`src/rtl/ads131_frame_unpacker.sv`:
```
// Unpacks ADS131A0x status + channel word frames into sign-extended, channel-tagged
// samples, buffered in a first-word fall-through FIFO on a valid/ready stream.
module ads131_frame_unpacker #(
    parameter int          NUM_CH      = 4,
    parameter int          FIFO_DEPTH  = 8,
    parameter logic [7:0]  EXPECT_STAT = 8'h22
) (
    input  logic        system_clock,
    input  logic        reset_n,
    input  logic        enable,
    input  logic        word_valid,
    input  logic [23:0] word_data,
    input  logic        frame_start,
    output logic        sample_valid,
    input  logic        sample_ready,
    output logic [31:0] sample_data,
    output logic [1:0]  sample_channel,
    output logic [15:0] status_word,
    output logic        frame_done,
    output logic        status_error,
    output logic        frame_error,
    input  logic        clear_errors,
    output logic [7:0]  overflow_count,
    output logic [15:0] frame_count
);

    localparam int         AW      = (FIFO_DEPTH > 1) ? $clog2(FIFO_DEPTH) : 1;
    localparam int         CW      = AW + 1;
    localparam logic [1:0] LAST_CH = 2'(NUM_CH - 1);

    typedef enum logic [1:0] {
        S_IDLE     = 2'd0,
        S_CHANNELS = 2'd1,
        S_DISCARD  = 2'd2
    } state_t;

    state_t      state_q;
    logic [1:0]  ch_q;
    logic [15:0] status_word_q;
    logic        frame_done_q;
    logic        status_error_q;
    logic        frame_error_q;
    logic [15:0] frame_count_q;

    logic [33:0]   mem [FIFO_DEPTH];
    logic [AW-1:0] wr_ptr_q;
    logic [AW-1:0] rd_ptr_q;
    logic [CW-1:0] count_q;
    logic [CW-1:0] count_d;
    logic [7:0]    overflow_q;

    logic word_is_start;
    logic word_is_data;
    logic status_bad;
    logic status_err_set;
    logic frame_err_set;
    logic push_req;
    logic pop;
    logic fifo_full;
    logic push_ok;
    logic drop;

    assign word_is_start  = word_valid & frame_start;
    assign word_is_data   = word_valid & ~frame_start;
    assign status_bad     = (word_data[23:16] != EXPECT_STAT);
    assign status_err_set = word_is_start & enable & status_bad;
    assign frame_err_set  = word_is_start & (state_q != S_IDLE);

    assign sample_valid = (count_q != '0);
    assign pop          = sample_valid & sample_ready;
    assign fifo_full    = (count_q == CW'(FIFO_DEPTH));
    assign push_req     = (state_q == S_CHANNELS) & word_is_data;
    // A pop in the same cycle frees the slot the push is about to use.
    assign push_ok      = push_req & (~fifo_full | pop);
    assign drop         = push_req & fifo_full & ~pop;

    always_ff @(posedge system_clock) begin
        if (!reset_n) begin
            state_q        <= S_IDLE;
            ch_q           <= 2'd0;
            status_word_q  <= 16'd0;
            frame_done_q   <= 1'b0;
            status_error_q <= 1'b0;
            frame_error_q  <= 1'b0;
            frame_count_q  <= 16'd0;
        end else begin
            frame_done_q <= 1'b0;

            if (clear_errors)        status_error_q <= 1'b0;
            else if (status_err_set) status_error_q <= 1'b1;

            if (clear_errors)       frame_error_q <= 1'b0;
            else if (frame_err_set) frame_error_q <= 1'b1;

            // A status word restarts framing from any state; enable only gates new frames.
            if (word_is_start) begin
                ch_q <= 2'd0;
                if (enable) begin
                    status_word_q <= word_data[23:8];
                    state_q       <= status_bad ? S_DISCARD : S_CHANNELS;
                end else begin
                    state_q <= S_IDLE;
                end
            end else if (word_is_data) begin
                case (state_q)
                    S_CHANNELS: begin
                        if (ch_q == LAST_CH) begin
                            frame_done_q  <= 1'b1;
                            frame_count_q <= frame_count_q + 16'd1;
                            ch_q          <= 2'd0;
                            state_q       <= S_IDLE;
                        end else begin
                            ch_q <= ch_q + 2'd1;
                        end
                    end
                    S_DISCARD: begin
                        if (ch_q == LAST_CH) begin
                            ch_q    <= 2'd0;
                            state_q <= S_IDLE;
                        end else begin
                            ch_q <= ch_q + 2'd1;
                        end
                    end
                    default: begin
                        state_q <= S_IDLE;
                    end
                endcase
            end
        end
    end

    always_comb begin
        count_d = count_q;
        case ({push_ok, pop})
            2'b10:   count_d = count_q + CW'(1);
            2'b01:   count_d = count_q - CW'(1);
            default: count_d = count_q;
        endcase
    end

    always_ff @(posedge system_clock) begin
        if (!reset_n) begin
            wr_ptr_q   <= '0;
            rd_ptr_q   <= '0;
            count_q    <= '0;
            overflow_q <= 8'd0;
        end else begin
            if (push_ok) wr_ptr_q <= wr_ptr_q + AW'(1);
            if (pop)     rd_ptr_q <= rd_ptr_q + AW'(1);
            count_q <= count_d;
            if (drop && overflow_q != 8'hFF) overflow_q <= overflow_q + 8'd1;
        end
    end

    always_ff @(posedge system_clock) begin
        if (push_ok) mem[wr_ptr_q] <= {ch_q, {8{word_data[23]}}, word_data};
    end

    // Head is forced to zero while empty so stale RAM contents never reach the port.
    assign sample_data    = sample_valid ? mem[rd_ptr_q][31:0]  : 32'd0;
    assign sample_channel = sample_valid ? mem[rd_ptr_q][33:32] : 2'd0;

    assign status_word    = status_word_q;
    assign frame_done     = frame_done_q;
    assign status_error   = status_error_q;
    assign frame_error    = frame_error_q;
    assign overflow_count = overflow_q;
    assign frame_count    = frame_count_q;

endmodule
```
`config.mk`:
```
export PLATFORM = ihp-sg13g2
export DESIGN_NAME = ads131_frame_unpacker
export DESIGN_NICKNAME = d
export VERILOG_FILES = /design/src/rtl/ads131_frame_unpacker.sv
export SDC_FILE = /design/constraint.sdc
export NUM_CORES = 1
export LEC_CHECK = 0
export ABC_AREA = 1
export BUFFER_PORTS_ARGS = -buffer_cell sg13g2_buf_2
export CAP_MARGIN = 20
export CORE_MARGIN = 22
export CORE_UTILIZATION = 45
export CTS_BUF_LIST = sg13g2_buf_16
export DETAILED_ROUTE_END_ITERATION = 8
export SLEW_MARGIN = 20
export SYNTH_ARGS = -nofsm -noshare
export SYNTH_HDL_FRONTEND = slang
export SYNTH_SLANG_ARGS = --single-unit
```
`constraint.sdc`:
```
create_clock -name system_clock -period 1.8 [get_ports system_clock]
set_clock_uncertainty 0.1 [all_clocks]
set_input_delay 0.27 -clock system_clock [delete_from_list [all_inputs] [get_ports system_clock]]
set_output_delay 0.27 -clock system_clock [all_outputs]
set_load 0.01 [all_outputs]
```
---- Word level (Yosys, flattened, before mapping) ----
Memory sizes are Yosys's and may differ from the RTL's. A register that Yosys moved wholly into a read port is not among the register bits.
Cells that the tools add are included.
cells by class
  $add $sub $neg .......................... 7
  equal/unequal tests ..................... 9
  muxes and demuxes ....................... 15
  bitwise gates (word level) .............. 18
  reduce and logical (&&, ||, !) cells .... 13
operators with widths
  operator                                                                  number
  32-bit two-way mux                                                        1
  16-bit by 1-bit adder with 16-bit output (second input constant)          1
  2-bit two-way mux                                                         8
  1-bit bitwise AND                                                         10
  8-bit by 1-bit adder with 8-bit output (second input constant)            1
  8-bit by 6-bit inequality test with 1-bit output (second input constant)  1
  8-bit inequality test (second input constant)                             1
  4-bit case mux with 2 select lines                                        1
  1-bit inverter                                                            7
  3-bit by 1-bit adder with 3-bit output (second input constant)            2
  2-bit == test (second input constant)                                     3
  3-bit two-way mux                                                         2
  2-bit AND reduction                                                       3
  2-bit nonzero test                                                        3
  2-bit OR reduction                                                        3
  4-bit by 1-bit adder with 4-bit output (second input constant)            1
  2-bit by 1-bit == test with 1-bit output (second input constant)          2
  4-bit == test (second input constant)                                     1
  4-bit AND reduction                                                       1
  4-bit nonzero test                                                        1
  4-bit OR reduction                                                        1
  4-bit by 1-bit subtractor with 4-bit output (second input constant)       1
  1-bit two-way mux                                                         3
  3-bit by 1-bit inequality test with 1-bit output (second input constant)  1
  3 further kinds                                                           3
storage, ports and cells
  register bits ........................... 57
  bits in writable memories ............... 272
  bits of input ports ..................... 31
  output and inout port bits .............. 78
  memories kept ........................... 1
memory list
  name  depth  bits a word  read ports  clocked after Yosys merged registers in  write ports  line  text
  mem   8      34           1           1                                        1            45    logic [33:0] mem [FIFO_DEPTH];

---- Logic depth before layout (Yosys ltp) ----
Gate-level depths: netlist (run 1).
  word-level depth ........................ 6
  depth in mapped cells ................... 14
  gate-level depth less buffers ........... 12

---- Worst setup path before layout (run 1) ----
No wires, ideal clock.
  path kind ............................... register -> output
  from .................................... reg (tool-made name)
  to ...................................... out sample_data[24]
  arrival ................................. 1.201 ns
  slack ................................... 0.229 ns
  cell stages (with the launch flop) ...... 10
  cell sequence ........................... dfrbpq_1 > buf_1 > inv_1 > buf_1 > buf_1 > o21ai_1 > o21ai_1 > o21ai_1 > a21oi_1 > buf_1
RTL lines
  item           line  text
  end, declared  16    output logic [31:0] sample_data,

==> results.md, run 1 <==
- Routed wire per std cell: 23.1 um
- Cell taking the most area after synthesis: sg13g2_dfrbpq_1
- Most frequent cells in the layout: 309 x sg13g2_o21ai_1, 268 x sg13g2_tiehi, 267 x sg13g2_dfrbpq_1
- 1st-iter DRT viols: 478
- Post-synth top flop: sg13g2_dfrbpq_1
- Wire length of the first global-routing pass: 69300 um
- Antenna violations before repair: 0
- Synth unique cells: 25
- Hold Violations, Final: 0
- Detailed-placement wirelength estimate: 33400 um
- Crit Path Category: reg2out
- Deepest level of the CTS H-tree: 3
- Switching share of power: 0.167
- GRT Residual Overflow: 0
- Count of final setup violators: 0
- Worst ir drop on vdd: 12.0 mV
- Quantity of hold-fixing buffers added after cts: 0
- Die footprint: 0.0721 sq mm
- Number of pins with negative max-slew slack in the final report: 0
- CTS clk-pin slew, worst paths: 0.02 ns
- Metal3 Routed Length: 20300 um
- DR top layer: Metal4
- Worst path arrival time: 1.33 ns
- Pin count of the biggest net entering global routing: 9
- Data required time at the worst endpoint: 1.43 ns
- Wire length on Metal4: 868 um
- Proportion of layout cells with a drive suffix above 1: 0.138
- Count of inserted antenna diode cells: 0
- Number of fill cells in the layout: 2679
- Ys Warns: 1
- Number of port buffers: 108
- Most area-consuming cells after synthesis: sg13g2_dfrbpq_1 58%, sg13g2_o21ai_1 12%, sg13g2_nand2_1 6.7%
- Sequential fraction of the synthesis area: 0.578
- Global-route total usage across every layer: 0.0798
- Core occupancy in the finished layout: 0.577
- MaxCap Viol Count: 0
- Reg power frac: 0.548
- Number of flip-flops and latches in the synthesized netlist: 268
- Per-cell via count in the routed design: 5.47
- Cell Pwr Density: 517 mW/mm^2
- Minimum clock period after layout: 1.70 ns
- Clock insertion delay at the later pin of the skew report: 0.26 ns
- CTS tree: built
- Placer congestion estimate: 0.542
- Placeable core region: 0.0500 sq mm
- Worst setup SP type: register
- Endpoint type of the worst setup path: primary output
- Number of well taps: 0
- Most common cell after layout, fill and taps aside: sg13g2_o21ai_1
- Class of the worst hold path: in2reg
- Syn Std Cell Area: 0.0227 sq mm
- Number of max-fanout violations in the final report: 0
- Standard-cell rows: 59
- Synthesized area divided by synthesized cell count: 16.2 sq um
- Inst Count DP: 1850
- Die Y-Extent: 269 um
- Clock tree buffer depth: 3
- Library cell used as clock root buffer: sg13g2_buf_16
- Internal cell power: 12.4 mW
- CTS buffer count: 43
- Post-layout nets: 1928
- Total I/O pin count: 109
- Finished Layout Cells: 1902
- Initial standard-cell utilization of the core: 0.454
- Critical-path maximum fanout: 8
- Actual transition at the worst max-transition pin: 0.280 ns
- Number of global-route vias before repair: 10784
- Max-Slew Margin vs Limit: 0.888
- Post-route Metal2 wirelength: 22700 um
- Clock Power Share: 0.389
- DRC errors left: 0
- Cell count after synthesis: 1405
- Number of sinks driven by the clock tree: 268
- Remaining antenna violation count: 0
- Status: complete, no violations
- Chip width: 269 um
- Synth-to-Final Area Change: 27.1%
- Achievable Freq: 587 MHz
- Post-route fraction of the period consumed by the critical path: 0.946
- First drt pass iteration count: 4
- Combinational Power Share: 0.063
- Leakage power summed over all cells: 1480 nW
- Detailed-route via count: 10406
- Detailed Route WL: 43900 um
- Net load switching power: 2.49 mW
- Fraction of synthesized cell area taken by the top area cell type: 0.578
[cell families (layout without fill, tap and decap cells)]
group                  count (synthesis)  in the layout  synth area share
AO/OA/AOI/OAI                        466            466             0.188
XOR/XNOR                               4              4           0.00256
buffers and inverters                228            458            0.0675
flip-flops                           268            268             0.578
multiplexers                          26             26            0.0208
other                                  1            268          0.000320
AND/OR/NAND/NOR                      412            412             0.142
[power by group through the flow]
stage	clock (mW)	sequential [mW]	combinational, mW
final	5.80	8.16	0.941
after global placement	0	8.22	0.829
after global routing	6.08	8.16	1.05
after detailed placement	0	8.22	0.845
after CTS	5.86	8.16	0.865
after floorplan	0	8.22	0.497
[final timing paths]
check | to | cells past startpoint | from | slack (ns)
max reg2reg | mem[1][3]$_DFFE_PP_ | 11 | state_q[0]$_SDFFE_PN0P_ | 0.17
min | status_word[0]$_SDFFE_PN0P_ | 3 | word_data[8] | 0.09
max | sample_data[8] | 9 | register | 0.1
min reg2reg | mem[1][11]$_DFFE_PP_ | 2 | mem[1][11]$_DFFE_PP_ | 0.18
[final cells by class]
| class | instances | area (sq um) | share of cell area |
|---|---|---|---|
| multi-input cells | 908 | 8100 | 0.281 |
| clock buffers | 49 | 2220 | 0.0770 |
| repair buffers | 286 | 2770 | 0.0958 |
| flip-flops and latches | 268 | 13100 | 0.455 |
| tie cells | 268 | 1950 | 0.0674 |
| inverters | 122 | 677 | 0.0235 |
| clock inverters | 1 | 10.9 | 0.000377 |
[metal layers]
| metal | vias to the layer above | GRT usage |
|---|---|---|
| Metal1 | 5602 | - |
| Metal2 | 4642 | 0.189 |
| Metal3 | 162 | 0.135 |
| Metal4 | 0 | 0.000719 |
| Metal5 | - | 0 |
[stage by stage]
stage / total power [mW] / hold WS (ns) / setup TNS, ns / setup WS [ns] / instance area (sq um)
floorplan: 8.72 / 0.157 / 0 / 0.229 / 24600
global placement: 9.05 / 0.170 / 0 / 0.0940 / 26300
detailed placement: 9.07 / 0.179 / 0 / 0.0611 / 26300
CTS: 14.9 / 0.0618 / -0.0411 / -0.0309 / 28600
global route: 15.3 / 0.0776 / -0.0298 / -0.0115 / 28900
finish: 14.9 / 0.0871 / 0 / 0.0964 / 28900
[critical path, stage by stage, from the launching register on]
cell and delay, ns:
sg13g2_dfrbpq_2 0.22, sg13g2_inv_4 0.05, sg13g2_buf_16 0.08, sg13g2_buf_16 0.08, sg13g2_buf_4 0.08, sg13g2_o21ai_1 0.13, sg13g2_o21ai_1 0.12, sg13g2_o21ai_1 0.15
sg13g2_a21oi_2 0.06, sg13g2_buf_2 0.10
[cells in the mapped netlist, types with 23 or more instances]
library cell,count
sg13g2_nor3_1,35
sg13g2_nand2_1,211
sg13g2_a22oi_1,27
sg13g2_o21ai_1,309
sg13g2_buf_2,23
sg13g2_nor2_1,103
sg13g2_buf_1,75
sg13g2_inv_1,122
sg13g2_nand2b_1,27
sg13g2_dfrbpq_1,268
sg13g2_a21oi_1,130
sg13g2_mux2_1,26
[flip-flops by register name, summed over array words and instances (netlist names), 2 cells and up, named ones only]
register / cells
mem: 208
count_q: 4
frame_count: 16
status_word: 16
rd_ptr_q: 3
overflow_count: 8
state_q: 2
ch_q: 2
wr_ptr_q: 3
[what timing repair did]
action | CTS | global route
gates resized for setup | 25 | 36
pin swaps | 1 | 4
endpoints found under the setup margin | 28 | 84
cloned | 0 | 0
setup buffers | 0 | 2
Power figures use the tool's default switching activity.
==> run 2, diff against run 1 <==
MAX_ROUTING_LAYER = Metal4   (was not set)
==> run 2 against run 1 <==
Against the previous run:
- critical path depth down 2
- global-route usage rose by 3.0 points
- sequential share of layout area hardly changed
- wire length is essentially flat
- combinational power about the same
- critical path type unchanged
- largest cell class unchanged
- largest power group unchanged
==> results.md, run 2 (synthesized netlist as in run 1, its figures left out) <==
- Status: complete, no violations
- First drt pass iteration count: 4 (unchanged)
- Quantity of hold-fixing buffers added after cts: 0 (unchanged)
- Data required time at the worst endpoint: 1.43 ns (about the same)
- Worst ir drop on vdd: 12.0 mV (about the same)
- Total I/O pin count: 109 (unchanged)
- FF+latch area: 0.0131 sq mm (unchanged)
- Worst setup SP type: register
- Count of inserted antenna diode cells: 0 (unchanged)
- Wire length of the first global-routing pass: 69500 um (+0.21%)
- MaxCap Viol Count: 0 (unchanged)
- Leakage power summed over all cells: 1480 nW (about the same)
- Placer congestion estimate: 0.674 (+25%)
- Remaining antenna violation count: 0 (unchanged)
- CTS clk-pin slew, worst paths: 0.02 ns (about the same)
- Detailed-route via count: 10395 (-0.11%)
- Number of well taps: 0 (unchanged)
- Per-cell via count in the routed design: 5.47 (-0.11%)
- Cell Pwr Density: 516 mW/mm^2 (about the same)
- Post-route fraction of the period consumed by the critical path: 0.942 (-0.00491)
- CTS tree: built
- Detailed-placement wirelength estimate: 33400 um (unchanged)
- Core occupancy in the finished layout: 0.577 (about the same)
- Multi-input gate area: 0.00810 sq mm (about the same)
- Minimum clock period after layout: 1.69 ns (-0.00883 ns)
- Pin count of the biggest net entering global routing: 9 (unchanged)
- Class of the worst hold path: in2reg
- Deepest level of the CTS H-tree: 3 (unchanged)
- Dpl cell area: 0.0263 sq mm (unchanged)
- Number of max-fanout violations in the final report: 0 (unchanged)
- Top register by number of flip-flops: mem
- Global-route total usage across every layer: 0.110 (+0.0305)
- Synth-to-Final Area Change: 27.1% (about the same)
- Setup slack on the worst flop-to-flop path: 0.18 ns (about the same)
- Power consumption: 14.9 mW (about the same)
- Max-Slew Margin vs Limit: 0.889 (about the same)
- Clock tree buffer depth: 3 (unchanged)
- Detailed Route WL: 43900 um (about the same)
- Most common cell after layout, fill and taps aside: sg13g2_o21ai_1
- Worst path arrival time: 1.32 ns (about the same)
- Final worst hold slack: 0.0892 ns (+0.00216 ns)
- Standard-cell rows: 59 (unchanged)
- Worst Setup Slack, final: 0.105 ns (+0.00883 ns)
- Library cell used as clock root buffer: sg13g2_buf_16
- Number of pins with negative max-slew slack in the final report: 0 (unchanged)
- Antenna violations before repair: 0 (unchanged)
- Proportion of layout cells with a drive suffix above 1: 0.138 (-0.000526)
- Crit Path Category: reg2out
- Actual transition at the worst max-transition pin: 0.278 ns (-0.00153 ns)
- Finished Cell Area: 0.0289 sq mm (about the same)
- Initial standard-cell utilization of the core: 0.454 (unchanged)
- Count of final setup violators: 0 (unchanged)
- Most frequent cells in the layout: 309 x sg13g2_o21ai_1, 268 x sg13g2_tiehi, 267 x sg13g2_dfrbpq_1
- Chip width: 269 um (unchanged)
- Die footprint: 0.0721 sq mm (unchanged)
- 1st-iter DRT viols: 465 (-2.7%)
- Hold Violations, Final: 0 (unchanged)
- Die Y-Extent: 269 um (unchanged)
- Number of sinks driven by the clock tree: 268 (unchanged)
- DRC errors left: 0 (unchanged)
- Post-layout nets: 1928 (unchanged)
- Achievable Freq: 590 MHz (+0.52%)
- CTS buffer count: 43 (unchanged)
- Clock insertion delay at the later pin of the skew report: 0.26 ns (about the same)
- Setup slack after placement: 0.0611 ns (unchanged)
- Number of fill cells in the layout: 2679 (unchanged)
- Number of flip-flops under the largest register name: 208 (unchanged)
- Number of port buffers: 108 (unchanged)
- GRT Residual Overflow: 0 (unchanged)
- Endpoint type of the worst setup path: primary output
- Number of global-route vias before repair: 10866 (+0.76%)
- Routed wire per std cell: 23.1 um (about the same)
- Placeable core region: 0.0500 sq mm (unchanged)
- Critical-path maximum fanout: 8 (unchanged)
-- run 2: per-stage QoR --
stage / setup TNS [ns] / instances
after floorplan: 0 / 1672
after global placement: 0 / 1850
after detailed placement: 0 / 1850
after CTS: -0.0411 / 1900
after global routing: -0.0313 / 1902
final: 0 / 1902
-- run 2: layout make-up --
type | instances | area share
tie | 268 | 0.0674
inverter | 122 | 0.0235
clock buffer | 49 | 0.0770
multi-input combinational | 908 | 0.281
sequential | 268 | 0.455
clock inverter | 1 | 0.000377
timing repair buffer | 286 | 0.0958
-- run 2: worst paths after layout --
kind,startpoint,endpoint,cells past startpoint
max,register,sample_data[22],7
min,word_data[8],status_word[0]$_SDFFE_PN0P_,3
max reg2reg,count_q[1]$_SDFFE_PN0P_,mem[3][7]$_DFFE_PP_,13
min reg2reg,mem[1][11]$_DFFE_PP_,mem[1][11]$_DFFE_PP_,2
-- run 2: metal layers --
| metal | global-route usage | vias up | wire [um] |
|---|---|---|---|
| Metal1 | - | 5606 | - |
| Metal2 | 0.188 | 4659 | 22700 |
| Metal3 | 0.135 | 130 | 20200 |
| Metal4 | 0.000719 | 0 | 930 |
| Metal5 | - | - | 0 |
-- run 2: power breakdown --
part	total [mW]	internal (mW)	switching [mW]
Sequential	8.16	8.14	0.0219
Clock	5.80	3.96	1.84
Combinational	0.940	0.309	0.630
Total	14.9	12.4	2.49
-- run 2: timing repair --
item / in CTS / in global routing
hold endpoints to repair: 0 / 0
pin swaps: 1 / 4
gates resized for setup: 25 / 35
endpoints found under the setup margin: 28 / 83
gates cloned: 0 / 0
setup buffers: 0 / 2
-- run 2: worst max-delay path: stages (launching register included) --
cell and delay (ns):
sg13g2_dfrbpq_2 0.22, sg13g2_buf_8 0.11, sg13g2_buf_4 0.12, sg13g2_buf_4 0.13, sg13g2_mux2_1 0.17, sg13g2_a22oi_1 0.12, sg13g2_a21oi_2 0.10, sg13g2_buf_2 0.10
==> run 3, diff against run 2 <==
CORE_UTILIZATION = 59   (was 45)
PLACE_DENSITY = 0.82   (was not set)
==> run 3 against run 2 <==
Against the previous run:
- largest cell class unchanged
- wire length up 5.3%
- setup slack worse by 0.053 ns
- sequential power about the same
- clock power about the same
- total power up 0.23%
- critical endpoint is now sample_data[16]
==> results.md, run 3 (synthesized netlist as in run 1, its figures left out) <==
- Per-cell via count in the routed design: 5.69 (+4.0%)
- Cell occurring most often along the worst timing path: sg13g2_buf_8
- Remaining antenna violation count: 0 (unchanged)
- Critical path depth in cells: 8 (+1)
- Number of max-fanout violations in the final report: 0 (unchanged)
- Worst path arrival time: 1.38 ns (+0.06 ns)
- Metal3 Routed Length: 20500 um (+1.6%)
- MaxCap Viol Count: 0 (unchanged)
- Count of inserted antenna diode cells: 0 (unchanged)
- Most frequent cells in the layout: 309 x sg13g2_o21ai_1, 268 x sg13g2_tiehi, 267 x sg13g2_dfrbpq_1
- Cells along the critical path: buf_8, buf_8, buf_8, buf_8, mux2_1, a22oi_1, a21oi_2, buf_2
- Placer congestion estimate: 0.711 (+5.5%)
- Achievable Freq: 572 MHz (-3.0%)
- First drt pass iteration count: 5 (+1)
- Endpoint type of the worst setup path: primary output
- Number of port buffers: 108 (unchanged)
- Number of fill cells in the layout: 1524 (-43%)
- Pin count of the biggest net entering global routing: 9 (unchanged)
- Post-route fraction of the period consumed by the critical path: 0.971 (+0.0293)
- GRT Residual Overflow: 0 (unchanged)
- Length in cells of the worst reg-to-reg path: 10 (-3)
- Wire length on Metal4: 1510 um (+62%)
- Number of flip-flops under the largest register name: 208 (unchanged)
- Most common cell after layout, fill and taps aside: sg13g2_o21ai_1
- Number of sinks driven by the clock tree: 268 (unchanged)
- Endpoint of the most critical setup path: sample_data[16]
- Library cell contributing the largest single delay on the critical path: sg13g2_dfrbpq_2
- Die footprint: 0.0577 sq mm (-20%)
- Detailed-route via count: 10859 (+4.5%)
- Quantity of hold-fixing buffers added after cts: 0 (unchanged)
- Delay of the slowest cell on the worst path: 0.22 ns (about the same)
- Wire length of the first global-routing pass: 71600 um (+3.1%)
- Worst ir drop on vdd: 13.2 mV (+10%)
- Clock insertion delay at the later pin of the skew report: 0.26 ns (about the same)
- Library cell used as clock root buffer: sg13g2_buf_16
- Synth-to-Final Area Change: 26.9%
- Family with the most delay on the worst path: buffers and inverters
- Post-route Metal2 wirelength: 24100 um (+6.2%)
- Status: complete, no violations
- Actual transition at the worst max-transition pin: 0.272 ns (-0.00654 ns)
- Hold Violations, Final: 0 (unchanged)
- Initial standard-cell utilization of the core: 0.601 (+0.147)
- Die Y-Extent: 240 um (-11%)
- Top register by number of flip-flops: mem
- Minimum clock period after layout: 1.75 ns (+0.0528 ns)
- DRC errors left: 0 (unchanged)
- FF+latch area: 0.0131 sq mm (unchanged)
- CTS clk-pin slew, worst paths: 0.02 ns (about the same)
- Final worst hold slack: 0.0952 ns (+0.00602 ns)
- Total I/O pin count: 109 (unchanged)
- Worst setup SP type: register
- CTS tree: built
- Placeable core region: 0.0378 sq mm (-24%)
- Crit path buf inv count: 5 (+1)
- Number of global-route vias before repair: 10784 (-0.75%)
- Count of final setup violators: 0 (unchanged)
- 1st-iter DRT viols: 557 (+20%)
- Source of the worst register-to-register timing path: state_q[0]$_SDFFE_PN0P_
- Deepest level of the CTS H-tree: 3 (unchanged)
- Power consumption: 14.9 mW (+0.23%)
- Setup slack on the worst flop-to-flop path: 0.14 ns (-0.04 ns)
- Number of pins with negative max-slew slack in the final report: 0 (unchanged)
- Number of well taps: 0 (unchanged)
- Leakage power summed over all cells: 765 nW (-48%)
- Critical-path maximum fanout: 8 (unchanged)
- Chip width: 240 um (-11%)
- Multi-input gate area: 0.00808 sq mm (-0.25%)
- Max-Slew Margin vs Limit: 0.892 (+0.00261)
- Standard-cell rows: 51 (-14%)
- Proportion of layout cells with a drive suffix above 1: 0.131 (-0.00634)
- Routed wire per std cell: 24.2 um (+4.8%)
- Detailed Route WL: 46200 um (+5.3%)
- CTS buffer count: 43 (unchanged)
- R2r endpoint: mem[0][8]$_DFFE_PP_
- Unrepaired setup endpoints after global routing: yes
- Global-route total usage across every layer: 0.143 (+0.0322)
- Class of the worst hold path: in2reg
- Crit Path Category: reg2out
- Data required time at the worst endpoint: 1.43 ns (about the same)
- Antenna violations before repair: 0 (unchanged)
- Detailed-placement wirelength estimate: 33800 um (+1.0%)
- Clock tree buffer depth: 3 (unchanged)
- Post-layout nets: 1936 (+0.41%)
- Setup TNS Final: 0 ns (unchanged)
- Cell Pwr Density: 519 mW/mm^2 (+0.41%)
run 3: cell count changes in the layout (fill, tap and decap cells not counted):
| cell | previous run | this run |
|---|---|---|
| sg13g2_a21oi_1 | 120 | 125 |
| sg13g2_a21oi_2 | 10 | 5 |
| sg13g2_buf_1 | 101 | 117 |
| sg13g2_buf_16 | 51 | 49 |
| sg13g2_buf_2 | 148 | 145 |
| sg13g2_buf_4 | 25 | 20 |
| sg13g2_buf_8 | 10 | 12 |
| sg13g2_inv_2 | 1 | 2 |
| sg13g2_inv_4 | 3 | 2 |
| sg13g2_nand2_1 | 211 | 210 |
| sg13g2_nand2_2 | 2 | 3 |
| sg13g2_nor2_1 | 101 | 100 |
| sg13g2_nor2_2 | 4 | 5 |
run 3: worst min path at each step:
stage	from	endpoint	slack, ns	cells past startpoint
after floorplan	rd_ptr_q[2]$_SDFFE_PN0P_	register	0.16	1
after global placement	rd_ptr_q[2]$_SDFFE_PN0P_	register	0.17	1
after detailed placement	mem[5][10]$_DFFE_PP_	mem[5][10]$_DFFE_PP_	0.18	2
after CTS	word_data[13]	status_word[5]$_SDFFE_PN0P_	0.07	3
after global routing	word_data[15]	status_word[7]$_SDFFE_PN0P_	0.08	3
final	word_data[11]	status_word[3]$_SDFFE_PN0P_	0.1	3
run 3: worst register-to-register path, stage delays in order, from the launching register on:
cell and delay, ns:
sg13g2_dfrbpq_1 0.23, sg13g2_nand2_2 0.10, sg13g2_nor2_1 0.09, sg13g2_inv_1 0.06
sg13g2_nor2_2 0.09, sg13g2_inv_2 0.06, sg13g2_nor2_1 0.17, sg13g2_nand2_1 0.13
sg13g2_buf_2 0.16, sg13g2_buf_1 0.17, sg13g2_o21ai_1 0.15
run 3: final cells by class:
class,count,share of cell area
clock buffers,49,0.0772
clock inverters,1,0.000378
inverters,122,0.0234
multi-input cells,908,0.281
flip-flops and latches,268,0.456
tie cells,268,0.0675
repair buffers,294,0.0951
run 3: metrics by stage:
stage                      util  setup WS (ns)  cells  area (sq um)
after floorplan               -          0.229   1672         24600
after global placement    0.696         0.0859   1855         26300
after detailed placement  0.696        -0.0748   1857         26300
after CTS                 0.759        0.00147   1910         28600
after global routing      0.763        -0.0221   1910         28800
final                     0.763         0.0524   1910         28800
run 3: report_power, final:
part	total (mW)	switching, mW	internal, mW
clock network	5.82	1.86	3.96
logic	0.954	0.635	0.319
registers	8.16	0.0207	8.14
total	14.9	2.51	12.4
run 3: repair_timing:
item	4_1_cts	5_1_grt
hold endpoints to repair	0	0
endpoints found under the setup margin	39	153
setup buffers	3	0
pin swaps	2	6
gates cloned	0	0
gates resized for setup	32	38
run 3: routing by layer:
| layer | track usage | part of all wire | up-vias |
|---|---|---|---|
| Metal5 | - | 0 | - |
| Metal4 | 0.000908 | 0.033 | 0 |
| Metal1 | - | - | 5616 |
| Metal3 | 0.165 | 0.45 | 287 |
| Metal2 | 0.256 | 0.52 | 4956 |
